### config.mk
export PLATFORM = asap7
export DESIGN_NAME = uart_ahb_master
export DESIGN_NICKNAME = d
export VERILOG_FILES = /design/src/rtl/uart_ahb_master.sv
export SDC_FILE = /design/constraint.sdc
export NUM_CORES = 1
export LEC_CHECK = 0
export BUFFER_PORTS_ARGS = -buffer_cell BUFx2_ASAP7_75t_R
export CORE_UTILIZATION = 45
export CORNER = BC
export CTS_BUF_LIST = BUFx16f_ASAP7_75t_R
export DETAILED_ROUTE_END_ITERATION = 10
export GPL_ROUTABILITY_DRIVEN = 0
export SETUP_SLACK_MARGIN = 15.0
export SLEW_MARGIN = 10
export SYNTH_ARGS = -nofsm -noshare
export SYNTH_HDL_FRONTEND = slang
export SYNTH_HIERARCHICAL = 1
export SYNTH_MINIMUM_KEEP_SIZE = 0
export SYNTH_SLANG_ARGS = --single-unit
### constraint.sdc
# times in ps, capacitances in fF
create_clock -name HCLK_I -period 390 [get_ports HCLK_I]
set_input_delay 58.5 -clock HCLK_I [delete_from_list [all_inputs] [get_ports HCLK_I]]
set_output_delay 58.5 -clock HCLK_I [all_outputs]
set_load 5 [all_outputs]
### src/rtl/uart_ahb_master.sv
// Serial debug bridge: UART command frames in, single-word AHB transfers out,
// status byte (plus read data) back over UART. Contains the small uart core it
// uses for bit timing, followed by the bridge top.

// uart core: fractional-baud tick generator, 16x oversampled receiver and
// transmitter, 8N1, LSB first on the wire.
module uart_core (
  input  logic        CLK_I,
  input  logic        RST_N_I,
  input  logic [10:0] ADD_I,
  input  logic        RX_I,
  output logic        TX_O,
  input  logic        TX_VALID_I,
  input  logic [7:0]  TX_DATA_I,
  output logic        TX_BUSY_O,
  output logic        RX_VALID_O,
  output logic [7:0]  RX_DATA_O,
  output logic        RX_ERR_O
);
  logic [11:0] acc;
  logic        tick;
  logic [2:0]  rx_sync;
  logic        rx_busy;
  logic [3:0]  rx_tcnt;
  logic [3:0]  rx_bcnt;
  logic [7:0]  rx_sh;
  logic [9:0]  tx_sh;
  logic [3:0]  tx_tcnt;
  logic [3:0]  tx_bcnt;

  // Phase accumulator: carry-out is the 16x oversampling tick
  always_ff @(posedge CLK_I or negedge RST_N_I) begin
    if (!RST_N_I) {tick, acc} <= 13'd0;
    else          {tick, acc} <= {1'b0, acc} + {2'b00, ADD_I};
  end

  // Receiver: start on a falling edge, sample each bit at its middle tick
  always_ff @(posedge CLK_I or negedge RST_N_I) begin
    if (!RST_N_I) begin
      rx_sync    <= 3'b111;
      rx_busy    <= 1'b0;
      rx_tcnt    <= 4'd0;
      rx_bcnt    <= 4'd0;
      rx_sh      <= 8'd0;
      RX_VALID_O <= 1'b0;
      RX_DATA_O  <= 8'd0;
      RX_ERR_O   <= 1'b0;
    end else begin
      rx_sync    <= {rx_sync[1:0], RX_I};
      RX_VALID_O <= 1'b0;
      RX_ERR_O   <= 1'b0;
      if (!rx_busy) begin
        // edge-triggered start so a low stop bit cannot re-trigger a frame
        if (rx_sync[2] && !rx_sync[1]) begin
          rx_busy <= 1'b1;
          rx_tcnt <= 4'd0;
          rx_bcnt <= 4'd0;
        end
      end else if (tick) begin
        rx_tcnt <= rx_tcnt + 4'd1;
        if (rx_tcnt == 4'd7) begin
          if (rx_bcnt == 4'd0) begin
            if (rx_sync[1]) rx_busy <= 1'b0;
            else            rx_bcnt <= 4'd1;
          end else if (rx_bcnt == 4'd9) begin
            rx_busy <= 1'b0;
            if (rx_sync[1]) begin
              RX_VALID_O <= 1'b1;
              RX_DATA_O  <= rx_sh;
            end else begin
              RX_ERR_O <= 1'b1;
            end
          end else begin
            rx_sh   <= {rx_sync[1], rx_sh[7:1]};
            rx_bcnt <= rx_bcnt + 4'd1;
          end
        end
      end
    end
  end

  // Transmitter: shift {stop, data, start} out, one bit per 16 ticks
  always_ff @(posedge CLK_I or negedge RST_N_I) begin
    if (!RST_N_I) begin
      tx_sh     <= 10'h3FF;
      tx_tcnt   <= 4'd0;
      tx_bcnt   <= 4'd0;
      TX_BUSY_O <= 1'b0;
    end else if (!TX_BUSY_O) begin
      if (TX_VALID_I) begin
        tx_sh     <= {1'b1, TX_DATA_I, 1'b0};
        tx_tcnt   <= 4'd0;
        tx_bcnt   <= 4'd0;
        TX_BUSY_O <= 1'b1;
      end
    end else if (tick) begin
      tx_tcnt <= tx_tcnt + 4'd1;
      if (tx_tcnt == 4'd15) begin
        tx_sh <= {1'b1, tx_sh[9:1]};
        if (tx_bcnt == 4'd9) TX_BUSY_O <= 1'b0;
        else                 tx_bcnt   <= tx_bcnt + 4'd1;
      end
    end
  end

  assign TX_O = tx_sh[0];
endmodule

// Bridge top: command FSM driving the AHB master interface
module uart_ahb_master #(
  parameter logic [10:0] CLK_ADD = 11'd629,
  parameter logic [31:0] TIMEOUT = 32'd50000000
) (
  input  logic        HCLK_I,
  input  logic        HRESET_N_I,
  input  logic        RX_I,
  output logic        TX_O,
  output logic        BUSY_O,
  output logic [31:0] HADDR_O,
  output logic [1:0]  HTRANS_O,
  output logic        HWRITE_O,
  output logic [2:0]  HSIZE_O,
  output logic [31:0] HWDATA_O,
  input  logic [31:0] HRDATA_I,
  input  logic        HREADY_I,
  input  logic        HRESP_I
);
  localparam logic [2:0] S_IDLE      = 3'd0;
  localparam logic [2:0] S_GET_ADDR  = 3'd1;
  localparam logic [2:0] S_GET_DATA  = 3'd2;
  localparam logic [2:0] S_BUS_ADDR  = 3'd3;
  localparam logic [2:0] S_BUS_DATA  = 3'd4;
  localparam logic [2:0] S_SEND_HDR  = 3'd5;
  localparam logic [2:0] S_SEND_DATA = 3'd6;

  logic [2:0]  state;
  logic        is_wr;
  logic        nak;
  logic [2:0]  byte_cnt;
  logic [31:0] timer;
  logic [31:0] addr;
  logic [31:0] wdata;
  logic [31:0] rdata;
  logic        tx_pulse;
  logic [7:0]  tx_byte;
  logic        tx_busy;
  logic        rx_valid;
  logic        rx_err;
  logic [7:0]  rx_data;

  uart_core u_uart (
    .CLK_I      (HCLK_I),
    .RST_N_I    (HRESET_N_I),
    .ADD_I      (CLK_ADD),
    .RX_I       (RX_I),
    .TX_O       (TX_O),
    .TX_VALID_I (tx_pulse),
    .TX_DATA_I  (tx_byte),
    .TX_BUSY_O  (tx_busy),
    .RX_VALID_O (rx_valid),
    .RX_DATA_O  (rx_data),
    .RX_ERR_O   (rx_err)
  );

  assign HSIZE_O = 3'b010;
  assign BUSY_O  = (state != S_IDLE);

  // Command FSM: frame capture, AHB transfer, response transmission
  always_ff @(posedge HCLK_I or negedge HRESET_N_I) begin
    if (!HRESET_N_I) begin
      state    <= S_IDLE;
      is_wr    <= 1'b0;
      nak      <= 1'b0;
      byte_cnt <= 3'd0;
      timer    <= 32'd0;
      addr     <= 32'd0;
      wdata    <= 32'd0;
      rdata    <= 32'd0;
      tx_pulse <= 1'b0;
      tx_byte  <= 8'd0;
      HADDR_O  <= 32'd0;
      HTRANS_O <= 2'b00;
      HWRITE_O <= 1'b0;
      HWDATA_O <= 32'd0;
    end else begin
      tx_pulse <= 1'b0;
      case (state)
        S_IDLE: begin
          if (rx_err) begin
            nak   <= 1'b1;
            state <= S_SEND_HDR;
          end else if (rx_valid) begin
            if (rx_data == 8'h52 || rx_data == 8'h57) begin
              is_wr    <= (rx_data == 8'h57);
              nak      <= 1'b0;
              byte_cnt <= 3'd0;
              timer    <= 32'd0;
              state    <= S_GET_ADDR;
            end else begin
              nak   <= 1'b1;
              state <= S_SEND_HDR;
            end
          end
        end
        S_GET_ADDR, S_GET_DATA: begin
          if (rx_err) begin
            nak   <= 1'b1;
            state <= S_SEND_HDR;
          end else if (rx_valid) begin
            timer    <= 32'd0;
            byte_cnt <= byte_cnt + 3'd1;
            if (state == S_GET_ADDR) addr  <= {addr[23:0], rx_data};
            else                     wdata <= {wdata[23:0], rx_data};
            if (byte_cnt == 3'd3) begin
              byte_cnt <= 3'd0;
              if (state == S_GET_ADDR && is_wr) begin
                state <= S_GET_DATA;
              end else begin
                // address phase starts on the cycle right after the last byte
                state    <= S_BUS_ADDR;
                HTRANS_O <= 2'b10;
                HWRITE_O <= is_wr;
                HADDR_O  <= (state == S_GET_ADDR) ? {addr[23:0], rx_data[7:2], 2'b00}
                                                  : {addr[31:2], 2'b00};
              end
            end
          end else if (timer >= TIMEOUT - 32'd1) begin
            state <= S_IDLE;
          end else begin
            timer <= timer + 32'd1;
          end
        end
        S_BUS_ADDR: begin
          if (HREADY_I) begin
            HTRANS_O <= 2'b00;
            HWDATA_O <= wdata;
            state    <= S_BUS_DATA;
          end
        end
        S_BUS_DATA: begin
          if (HREADY_I) begin
            rdata    <= HRDATA_I;
            nak      <= HRESP_I;
            HWRITE_O <= 1'b0;
            state    <= S_SEND_HDR;
          end
        end
        S_SEND_HDR: begin
          // one-cycle gap after a pulse lets the core's busy flag rise
          if (!tx_busy && !tx_pulse) begin
            tx_pulse <= 1'b1;
            tx_byte  <= nak ? 8'h15 : 8'h06;
            byte_cnt <= 3'd0;
            state    <= (!is_wr && !nak) ? S_SEND_DATA : S_IDLE;
          end
        end
        S_SEND_DATA: begin
          if (!tx_busy && !tx_pulse) begin
            tx_pulse <= 1'b1;
            tx_byte  <= rdata[31:24];
            rdata    <= {rdata[23:0], 8'h00};
            byte_cnt <= byte_cnt + 3'd1;
            if (byte_cnt == 3'd3) state <= S_IDLE;
          end
        end
        default: state <= S_IDLE;
      endcase
    end
  end
endmodule

==> out/qor.txt, run 1 <==
Most common cell in the netlist -> DFFASRHQNx1
Synth cell count leaders -> DFFASRHQNx1, INVx1, NAND2x1
Clock-pin slew on the worst setup and hold paths -> 13 ps
DRC errors left -> 0
Number of diodes -> 0
Distinct cells, synth -> 41
Dominant cells by area after synthesis -> DFFASRHQNx1, NAND2x1, AOI21x1
Hold WC Path Type -> input pin to asynchronous set/reset pin
Setup WS pre-CTS -> 89.33 ps
Wire length of the first global-routing pass -> 6.013 mm
M3 wire length -> 1.881 mm
Final WS setup -> 83.27 ps
Yosys top cell area share -> 50.79%
Core region area -> 444.7 um^2
Tot GR Track Use -> 8.350%
Main synth FF type -> DFFASRHQNx1
Setup TNS -> 0 ps
Sw power -> 1.459 mW
Non-filler cells, final -> 1,891
Crit path max fanout -> 29
Routed Antenna Nets -> 0
Rel. slew slack -> 40.51%
Cts bufs inserted -> 16
Post-Syn Area -> 201.5 um^2
IO Count -> 109
Root buffer cell -> BUFx16f
Drt wl/cell -> 1.987 um
Outcome -> finished clean
Clock network power share -> 21.4%
Worst Tran Pin Value -> 190.4 ps
Sequential Power Share -> 35.0%
# placed instances -> 1,864
Site row count -> 78
# setup viols final -> 0
Routed vias/inst -> 6.981
Wire length on M2 -> 1.550 mm
IO buf count -> 102
Post-synthesis cell count -> 1,365
Nets -> 1,765
Post-CTS setup buffers -> 0
Fin crit share -> 78.65%
CTS tree -> done
Hpwl dp -> 2.590 mm
Starting DRT DRC Count -> 314
RSZ-0062 raised after global routing -> false
Routed via count -> 13,201
Die Width -> 23.16 um
GRT overflow -> 0
Die area -> 536.4 um^2
Fin crit period -> 306.7 ps
Die height -> 23.16 um
Total power -> 3.642 mW
Initial Util -> 45.32%
Highest clock rate -> 3.260 GHz
Share of cells above drive strength 1 -> 22.77%
Ys Warns -> 33
Max cap viols -> 0
Worst vdd ir -> 6.528 mV
Routed length on M4 -> 274 um
Pre-antenna DRT Iters -> 4
Yosys reg bits -> 270
Async SR Flop Fraction -> 100.0%
# clock sinks -> 270
Max-slew violations -> 0
Vias in the first global route -> 11,907
Area growth from synthesis to layout -> 13.10%
PwrDens -> 15,980 nW/um^2
Clock skew -> 5.330 ps
Endpoints failing hold -> 0
Largest net degree at the start of global routing -> 83
Arr. time, crit path -> 346 ps
Average cell area after synthesis -> 0.1476 um^2
Post-synth top area cell -> DFFASRHQNx1
Seq/Total Area, Yosys -> 50.79%
Sw Ratio -> 40.06%
Worst Setup Start Kind -> flip-flop
Routed WL -> 3.758 mm
Htree depth -> 1
CTS Buffer Depth -> 3
Gate power share -> 43.6%
Clock Latency Late Sink -> 55 ps
Cell leakage power -> 111.7 nW
Setup CP Type -> flip-flop to flip-flop
Int Pwr -> 2.183 mW
CP required -> 429 ps
Critical Path Sink Type -> flip-flop
per-stage QoR:
stage	hold slack (ps)	utilization, %	instance area, um^2
4_1_cts	9.123	51.25	227.9
5_1_grt	9.120	51.25	227.9
6_report	12.15	51.25	227.9
3_3_place_gp	37.50	49.89	221.8
3_5_place_dp	38.32	49.89	221.8
2_1_floorplan	30.83	-	215.0
final timing paths:
kind / startpoint / endpoint / slack (ps) / depth (start not counted)
setup reg to reg: state[0] / timer[9] / 83 / 6
max in group asynchronous: HRESET_N_I / addr[13] / 257 / 2
hold reg to reg: u_uart/rx_sync[0] / u_uart/rx_sync[1] / 35 / 1
min in group HCLK_I: RX_I / u_uart/rx_sync[0] / 12 / 2
setup / recovery: state[0] / timer[9] / 83 / 6
hold / removal: HRESET_N_I / HADDR_O[16] / 12 / 1
critical path, stage by stage, from the launching register on:
cell and delay, ps:
DFFASRHQNx1 72, XOR2x2 43, NAND3x1 23, OR5x1 18, AND4x2 70, NAND2x1 35
OAI22x1 19
metal layers:
layer / global-route usage (%) / vias up / part of all wire, %
M6: 0.08113 / 0 / 0
M3: 17.15 / 534 / 50
M2: 20.76 / 7622 / 41
M7: 0.01051 / - / 0
M1: - / 4982 / -
M4: 1.685 / 61 / 7.3
M5: 1.230 / 2 / 1.4
state kept, by name, indices dropped and copies added (netlist names), 8 cells and up:
signal	flops
addr	32
rdata	32
wdata	32
u_uart/rx_sh	8
HWDATA_O	32
timer	32
u_uart/acc	12
HADDR_O	30
tx_byte	8
u_uart/tx_sh	9
u_uart/RX_DATA_O	8
cell families after synthesis:
logic type	synth area share [%]
AO/OA/AOI/OAI	22.58
XOR/XNOR	1.910
adder cells (fa/ha/maj)	0.4269
buffers and inverters	7.604
flip-flops	50.79
other	0.06512
AND/OR/NAND/NOR	16.62
power by group through the flow:
stage | combinational, mW | clock [mW] | sequential [mW]
floorplan | 1.43 | 0 | 1.25
global placement | 1.57 | 0 | 1.29
detailed placement | 1.59 | 0 | 1.30
CTS | 1.59 | 0.792 | 1.28
global route | 1.66 | 0.819 | 1.29
finish | 1.59 | 0.779 | 1.28
area by class of cell:
type                            instances  area (um^2)
Clock inverter                          9       0.5540
Tap cell                              156        4.549
Multi-Input combinational cell        819        83.72
Clock buffer                           17        5.453
Sequential cell                       270        102.4
Fill cell                            2385        216.8
Tie cell                              312        13.65
Timing Repair Buffer                  121        9.419
Inverter                              187        8.209
placed cells by master, fill, tap and decap left out, types with 14 or more instances in the layout:
cell	n
AND3x1	54
TIELOx1	18
AND2x2	35
NAND2x1	142
INVx1	187
DFFASRHQNx1	270
AO21x1	110
TIEHIx1	294
OA211x2	71
OR4x1	23
XNOR2x2	14
OA21x2	92
BUFx2	102
OAI21x1	23
NOR2x1	46
AO32x1	18
AOI21x1	88
OR3x1	21
BUFx16f	17
what timing repair did:
item,4_1_cts,5_1_grt
gates resized for setup,0,0
hold buffers,1,0
endpoints found under the hold margin,1,0
Note: power is estimated with default switching activity, not from simulation.
==> run 2, diff against run 1 <==
--- a/config.mk
+++ b/config.mk
@@ -5,6 +5,7 @@
 export SDC_FILE = /design/constraint.sdc
 export NUM_CORES = 1
 export LEC_CHECK = 0
+export ABC_AREA = 1
 export BUFFER_PORTS_ARGS = -buffer_cell BUFx2_ASAP7_75t_R
 export CORE_UTILIZATION = 45
 export CORNER = BC
==> constraint.sdc (replaced) <==
# times in ps, capacitances in fF
create_clock -name HCLK_I -period 310 [get_ports HCLK_I]
set_input_delay 46.5 -clock HCLK_I [delete_from_list [all_inputs] [get_ports HCLK_I]]
set_output_delay 46.5 -clock HCLK_I [all_outputs]
set_load 5 [all_outputs]
==> run 2 against run 1 <==
  * Cell area increased by 8.0%
  * Maximum frequency up 15%
  * Core utilization increased by 0.079 points
  * Largest cell class unchanged
  * Cell count grew 13%
  * Setup slack worse by 39 ps
  * Clock skew up 0.65 ps
  * Sequential power down 16%
  * Critical path depth grew 1
  * Sequential cell count stayed put
  * Clock-buffer cell count stayed put
==> out/qor.txt, run 2 <==
Core region area -> 479.5 um^2 (+7.8%)
Wire length on M2 -> 1.623 mm (+4.7%)
Average cell area after synthesis -> 0.1374 um^2 (-6.9%)
Nets -> 2,011 (+14%)
Crit path max-delay family -> simple AND/OR/NAND/NOR gates
Fillcell total -> 2,602 (+9.1%)
Number of diodes -> 0 (unchanged)
Post-Syn Area -> 217.2 um^2 (+7.8%)
Commonest non-fill, non-tap cell in the layout -> INVx1
Cell leakage power -> 124.0 nW (+11%)
CTS Buffer Depth -> 3 (unchanged)
Root buffer cell -> BUFx16f
IO Count -> 109 (unchanged)
GRT overflow -> 0 (unchanged)
Post-CTS Hold Fix Bufs -> 6 (+5)
Adder-cell area share of the yosys netlist -> 0.2148% (-0.21 points)
Initial Util -> 45.30% (about the same)
Routed WL -> 3.857 mm (+2.6%)
Seq/Total Area, Yosys -> 47.13% (-3.7 points)
Most frequent cells in the layout -> INVx1, TIEHIx1, DFFASRHQNx1, NOR2x1, AO21x1
Dominant cells by area after synthesis -> DFFASRHQNx1, NOR2x1, AO21x1
Clock-pin slew on the worst setup and hold paths -> 15 ps (+2 ps)
Routed vias/inst -> 6.401 (-8.3%)
# setup viols final -> 0 (unchanged)
Distinct cells, synth -> 48 (+17%)
Routed length on M4 -> 209 um (-24%)
Hold WC Path Type -> input pin to flip-flop
Share of cells above drive strength 1 -> 15.75% (-7.0 points)
Fin crit period -> 265.7 ps (-41.03 ps)
Hpwl dp -> 2.819 mm (+8.9%)
Pre-antenna DRT Iters -> 3 (-1)
Crit path max fanout -> 61 (+110%)
Starting DRT DRC Count -> 358 (+14%)
Wire length of the first global-routing pass -> 6.389 mm (+6.3%)
Cts bufs inserted -> 16 (unchanged)
Htree depth -> 1 (unchanged)
Vias in the first global route -> 12,854 (+8.0%)
Area growth from synthesis to layout -> 13.33%
Worst vdd ir -> 7.807 mV (+20%)
Post-synthesis simple-gate area fraction -> 20.65% (+4.0 points)
Setup TNS -> 0 ps (unchanged)
Die Width -> 23.97 um (+3.5%)
CP max stage delay -> 57 ps (-15 ps)
Highest clock rate -> 3.764 GHz (+15%)
Largest family of logic cells by synthesized area -> simple AND/OR/NAND/NOR gates
Fin crit share -> 85.71% (+7.1 points)
RSZ-0062 raised after global routing -> false
Synth cell count leaders -> INVx1, DFFASRHQNx1, NOR2x1
Ys Warns -> 33 (unchanged)
Routed Antenna Nets -> 0 (unchanged)
Crit-path cells -> INVx1 > AND3x2 > BUFx6f > NOR2x1 > AO21x1 > AND3x1 > AO21x1
Largest net degree at the start of global routing -> 72 (-13%)
Crit path buffers/inverters -> 2 (+2)
Main synth FF type -> DFFASRHQNx1
Critical Path Sink Type -> flip-flop
Site row count -> 81 (+3.8%)
Post-cts resize count -> 0 (unchanged)
Max-slew violations -> 0 (unchanged)
Setup CP Type -> flip-flop to flip-flop
Most common cell in the netlist -> INVx1
Clock skew -> 5.983 ps (+0.6528 ps)
Clock Latency Late Sink -> 57 ps (+2 ps)
PwrDens -> 10,940 nW/um^2 (-32%)
Worst Tran Pin Value -> 215.9 ps (+25.49 ps)
Die area -> 574.5 um^2 (+7.1%)
Endpoints failing hold -> 0 (unchanged)
Routed via count -> 13,718 (+3.9%)
Yosys top cell area share -> 47.13% (-3.7 points)
Most frequent CP cell -> AO21x1
Rel. slew slack -> 32.54% (-8.0 points)
Non-filler cells, final -> 2,143 (+13%)
Max cap viols -> 0 (unchanged)
Tot GR Track Use -> 8.179% (-0.17 points)
Slowest stage cell on the critical path -> DFFASRHQNx1
Post-synthesis xor/xnor area fraction -> 3.471% (+1.6 points)
Worst Setup Start Kind -> flip-flop
Post-synth top area cell -> DFFASRHQNx1
Async SR Flop Fraction -> 100.0% (unchanged)
CP required -> 359 ps (-70 ps)
Die height -> 23.97 um (+3.5%)
Yosys reg bits -> 270 (unchanged)
Final WS setup -> 44.30 ps (-38.97 ps)
DRC errors left -> 0 (unchanged)
M3 wire length -> 1.907 mm (+1.4%)
IO buf count -> 102 (unchanged)
Arr. time, crit path -> 314 ps (-31 ps)
Post-synthesis cell count -> 1,581 (+16%)
CTS tree -> done
Post-CTS setup buffers -> 0 (unchanged)
Drt wl/cell -> 1.800 um (-9.4%)
Outcome -> finished clean
# clock sinks -> 270 (unchanged)
Worst hold slack -> 3.747 ps (-8.399 ps)
Post-synthesis compound-gate area fraction -> 19.29% (-3.3 points)
Top sig layer -> M6
# placed instances -> 2,111 (+13%)
Setup WS pre-CTS -> 58.03 ps (-31.30 ps)
## run 2: changes by cell type in the layout (fill, tap and decap cells not counted), sizes merged, moves of 20 or more
| cell | before | now |
|---|---|---|
| AO21 | 110 | 228 |
| AOI21 | 88 | 29 |
| INV | 196 | 306 |
| NOR2 | 47 | 251 |
| OA21 | 92 | 36 |
| OA211 | 71 | 1 |
| OAI21 | 23 | 85 |
| OR3 | 21 | 1 |
| XOR2 | 10 | 35 |
## run 2: path summary, 6_finish.rpt
kind | start | to | slack (ps) | depth (start not counted)
setup / recovery | state[0] | HADDR_O[24] | 44 | 7
hold / removal | HRDATA_I[7] | rdata[7] | 4 | 2
setup reg to reg | state[0] | HADDR_O[24] | 44 | 7
hold reg to reg | u_uart/rx_sync[0] | u_uart/rx_sync[1] | 32 | 1
max in group asynchronous | HRESET_N_I | rdata[25] | 166 | 3
min in group asynchronous | HRESET_N_I | HWDATA_O[11] | 8 | 2
## run 2: layout make-up
type	instances	area, um^2	share of cell area (%)
multi-input combinational	940	94.84	38.53
tap	162	4.724	1.919
inverter	297	13.49	5.480
tie	308	13.47	5.474
timing repair buffer	140	11.24	4.567
sequential	270	102.4	41.59
clock buffer	17	5.453	2.216
clock inverter	9	0.5540	0.2251
## run 2: cells by family after synthesis
family / Yosys count
XOR/XNOR: 47
flip-flops: 270
other: 3
buffers and inverters: 368
adder cells (fa/ha/maj): 3
AO/OA/AOI/OAI: 412
AND/OR/NAND/NOR: 478
## run 2: metal layers
metal	vias to the layer above	track usage [%]
M5	2	1.556
M2	7736	20.41
M4	98	1.281
M7	-	0
M6	0	0
M3	483	16.80
M1	5399	-
## run 2: stage by stage
stage	instance area [um^2]	power [mW]	utilization (%)
3_3_place_gp	239.7	1.727	49.99
2_1_floorplan	230.5	1.646	-
5_1_grt	246.1	2.788	51.33
6_report	246.1	2.692	51.33
3_5_place_dp	239.7	1.735	49.99
4_1_cts	246.1	2.714	51.33
## run 2: report_power, final
part,internal [mW],switching (mW),total (mW)
clock network,0.511,0.468,0.979
logic,0.295,0.344,0.639
registers,0.992,0.0822,1.07
total,1.80,0.894,2.69
==> run 3, diff against run 2 <==
--- a/config.mk
+++ b/config.mk
@@ -12,6 +12,7 @@
 export CTS_BUF_LIST = BUFx16f_ASAP7_75t_R
 export DETAILED_ROUTE_END_ITERATION = 10
 export GPL_ROUTABILITY_DRIVEN = 0
+export MAX_ROUTING_LAYER = M5
 export SETUP_SLACK_MARGIN = 15.0
 export SLEW_MARGIN = 10
 export SYNTH_ARGS = -nofsm -noshare
==> run 3 against run 2 <==
  * Hold slack better by 0.77 ps
  * Sequential share of layout area hardly changed
  * Cell area hardly changed
  * Core utilization hardly changed
  * Combinational power hardly changed
  * Maximum frequency is 2.3% higher
  * Die area stayed put
  * Critical path depth is 1 higher
  * Global-route usage is 2.3 points higher
  * Setup slack better by 6.0 ps
  * Routed wire length is 1.8% lower
  * Critical endpoint is now timer[12]
  * Largest power group unchanged
  * Highest routed layer is now M5
==> out/qor.txt, run 3 (same netlist as run 2, synthesis figures left out) <==
Outcome -> finished clean
Pre-antenna DRT Iters -> 4 (+1)
Max cap viols -> 0 (unchanged)
# placed instances -> 2,109 (-0.095%)
DRC errors left -> 0 (unchanged)
Vias in the first global route -> 12,728 (-0.98%)
Clock-pin slew on the worst setup and hold paths -> 14 ps (about the same)
M4 Use GR -> 1.301% (+0.020 points)
IO Count -> 109 (unchanged)
Critical Path Sink Type -> flip-flop
Die height -> 23.97 um (unchanged)
Starting DRT DRC Count -> 225 (-37%)
Routed via count -> 13,552 (-1.2%)
Number of diodes -> 0 (unchanged)
# setup viols final -> 0 (unchanged)
Routed length on M4 -> 215 um (+2.9%)
Htree depth -> 1 (unchanged)
Die area -> 574.5 um^2 (unchanged)
R2r setup slk -> 50 ps (+6 ps)
Endpoints failing hold -> 0 (unchanged)
# clock sinks -> 270 (unchanged)
PwrDens -> 10,910 nW/um^2 (-0.28%)
Reg-to-reg endpoint -> timer[12]
Max-slew violations -> 0 (unchanged)
WHS Endpoint -> rdata[4]
Most frequent cells in the layout -> INVx1, TIEHIx1, DFFASRHQNx1, NOR2x1, AO21x1
Post-cts resize count -> 0 (unchanged)
Commonest non-fill, non-tap cell in the layout -> INVx1
Setup TNS -> 0 ps (unchanged)
CTS tree -> done
Arr. time, crit path -> 298 ps (-16 ps)
Critical path startpoint -> state[1]
Cell leakage power -> 124.0 nW (about the same)
Die Width -> 23.97 um (unchanged)
M3 wire length -> 1.858 mm (-2.6%)
Clock Latency Late Sink -> 56 ps (about the same)
Post-CTS Hold Fix Bufs -> 7 (+1)
Crit path max fanout -> 10 (-84%)
CP required -> 348 ps (-10 ps)
Routed Antenna Nets -> 0 (unchanged)
Worst R2R Path Depth -> 8 (+1)
Drt wl/cell -> 1.767 um (-1.8%)
IO buf count -> 102 (unchanged)
Initial Util -> 45.30% (unchanged)
Wire length of the first global-routing pass -> 6.286 mm (-1.6%)
Total power -> 2.684 mW (-0.29%)
Largest net degree at the start of global routing -> 70 (-2.8%)
Rel. slew slack -> 49.34% (+17 points)
Hold path cells -> 2 (unchanged)
Clock skew -> 6.045 ps (+0.06213 ps)
Site row count -> 81 (unchanged)
Core region area -> 479.5 um^2 (unchanged)
Non-filler cells, final -> 2,143 (unchanged)
CTS Buffer Depth -> 3 (unchanged)
FF-to-FF Start -> state[1]
Worst Setup Start Kind -> flip-flop
Setup CP Type -> flip-flop to flip-flop
Fin crit period -> 259.7 ps (-5.954 ps)
Most used routing layer -> M2
Hold WC Path Type -> input pin to flip-flop
Worst vdd ir -> 8.590 mV (+10%)
Hpwl dp -> 2.788 mm (-1.1%)
Post-CTS setup buffers -> 0 (unchanged)
Root buffer cell -> BUFx16f
GRT overflow -> 0 (unchanged)
Area growth from synthesis to layout -> 13.31% (about the same)
Routed vias/inst -> 6.324 (-1.2%)
Hold_sp -> HRDATA_I[4]
Highest clock rate -> 3.850 GHz (+2.3%)
Cts bufs inserted -> 16 (unchanged)
Share of cells above drive strength 1 -> 15.75% (unchanged)
Routed WL -> 3.786 mm (-1.8%)
Fin crit share -> 83.79% (-1.9 points)
GR Layer Usage M2 -> 20.28% (-0.13 points)
RSZ-0062 raised after global routing -> false
Wire length on M2 -> 1.603 mm (-1.2%)
Tot GR Track Use -> 10.48% (+2.3 points)
Nets -> 2,010 (-0.050%)
M3 global-route usage -> 16.20% (-0.60 points)
Worst Tran Pin Value -> 162.1 ps (-53.76 ps)
==> run 3: cell types whose count changed in the layout (fill, tap and decap cells not counted) <==
cell    delta
INVx3      -1
BUFx6f     +1
INVx4      -1
BUFx2      +1
BUFx3      -3
INVx2      +3
==> run 3: routing by layer <==
layer / vias to the layer above / part of all wire, %
M1: 5398 / -
M2: 7569 / 42
M3: 483 / 49
M4: 102 / 5.7
M5: 0 / 2.9
M6: 0 / 0
M7: - / 0
==> run 3: critical path, stage by stage (launching register included) <==
cell and delay [ps]:
DFFASRHQNx1 60, AND2x6 30, NOR2x2 12, NAND2x2 17, OAI21x1 14, AOI21x1 35
BUFx3 29, NAND2x2 21, OAI21x1 17
==> run 3: worst max-delay path by stage <==
stage	endpoint	slack [ps]	cells after the start
final	timer[12]	50	8
after floorplan	timer[0]	88	9
after CTS	timer[12]	53	8
after global routing	timer[12]	42	8
after detailed placement	timer[12]	57	8
after global placement	timer[12]	61	8
==> run 3: layout make-up <==
type                       instances  area (um^2)
clock inverter                    10       0.5686
timing repair buffer             139        11.20
inverter                         297        13.49
clock buffer                      17        5.453
tie                              308        13.47
multi-input combinational        940        94.84
fill                            2599        233.4
sequential                       270        102.4
tap                              162        4.724
==> run 3: power breakdown <==
group / total [mW] / leakage [nW] / switching (mW) / internal (mW)
combinational: 0.636 / 89.6 / 0.342 / 0.294
sequential: 1.07 / 28.5 / 0.0824 / 0.992
clock: 0.974 / 5.85 / 0.463 / 0.511
==> run 3: stage by stage <==
step / setup WS (ps) / hold slack (ps) / utilization (%) / area (um^2)
final: 50.25 / 4.520 / 51.33 / 246.1
after global routing: 42.12 / 2.501 / 51.33 / 246.1
after CTS: 53.01 / 0.3010 / 51.33 / 246.1
after detailed placement: 57.13 / 31.35 / 49.96 / 239.6
after global placement: 61.29 / 30.94 / 49.96 / 239.6
after floorplan: 87.70 / 20.71 / - / 230.5
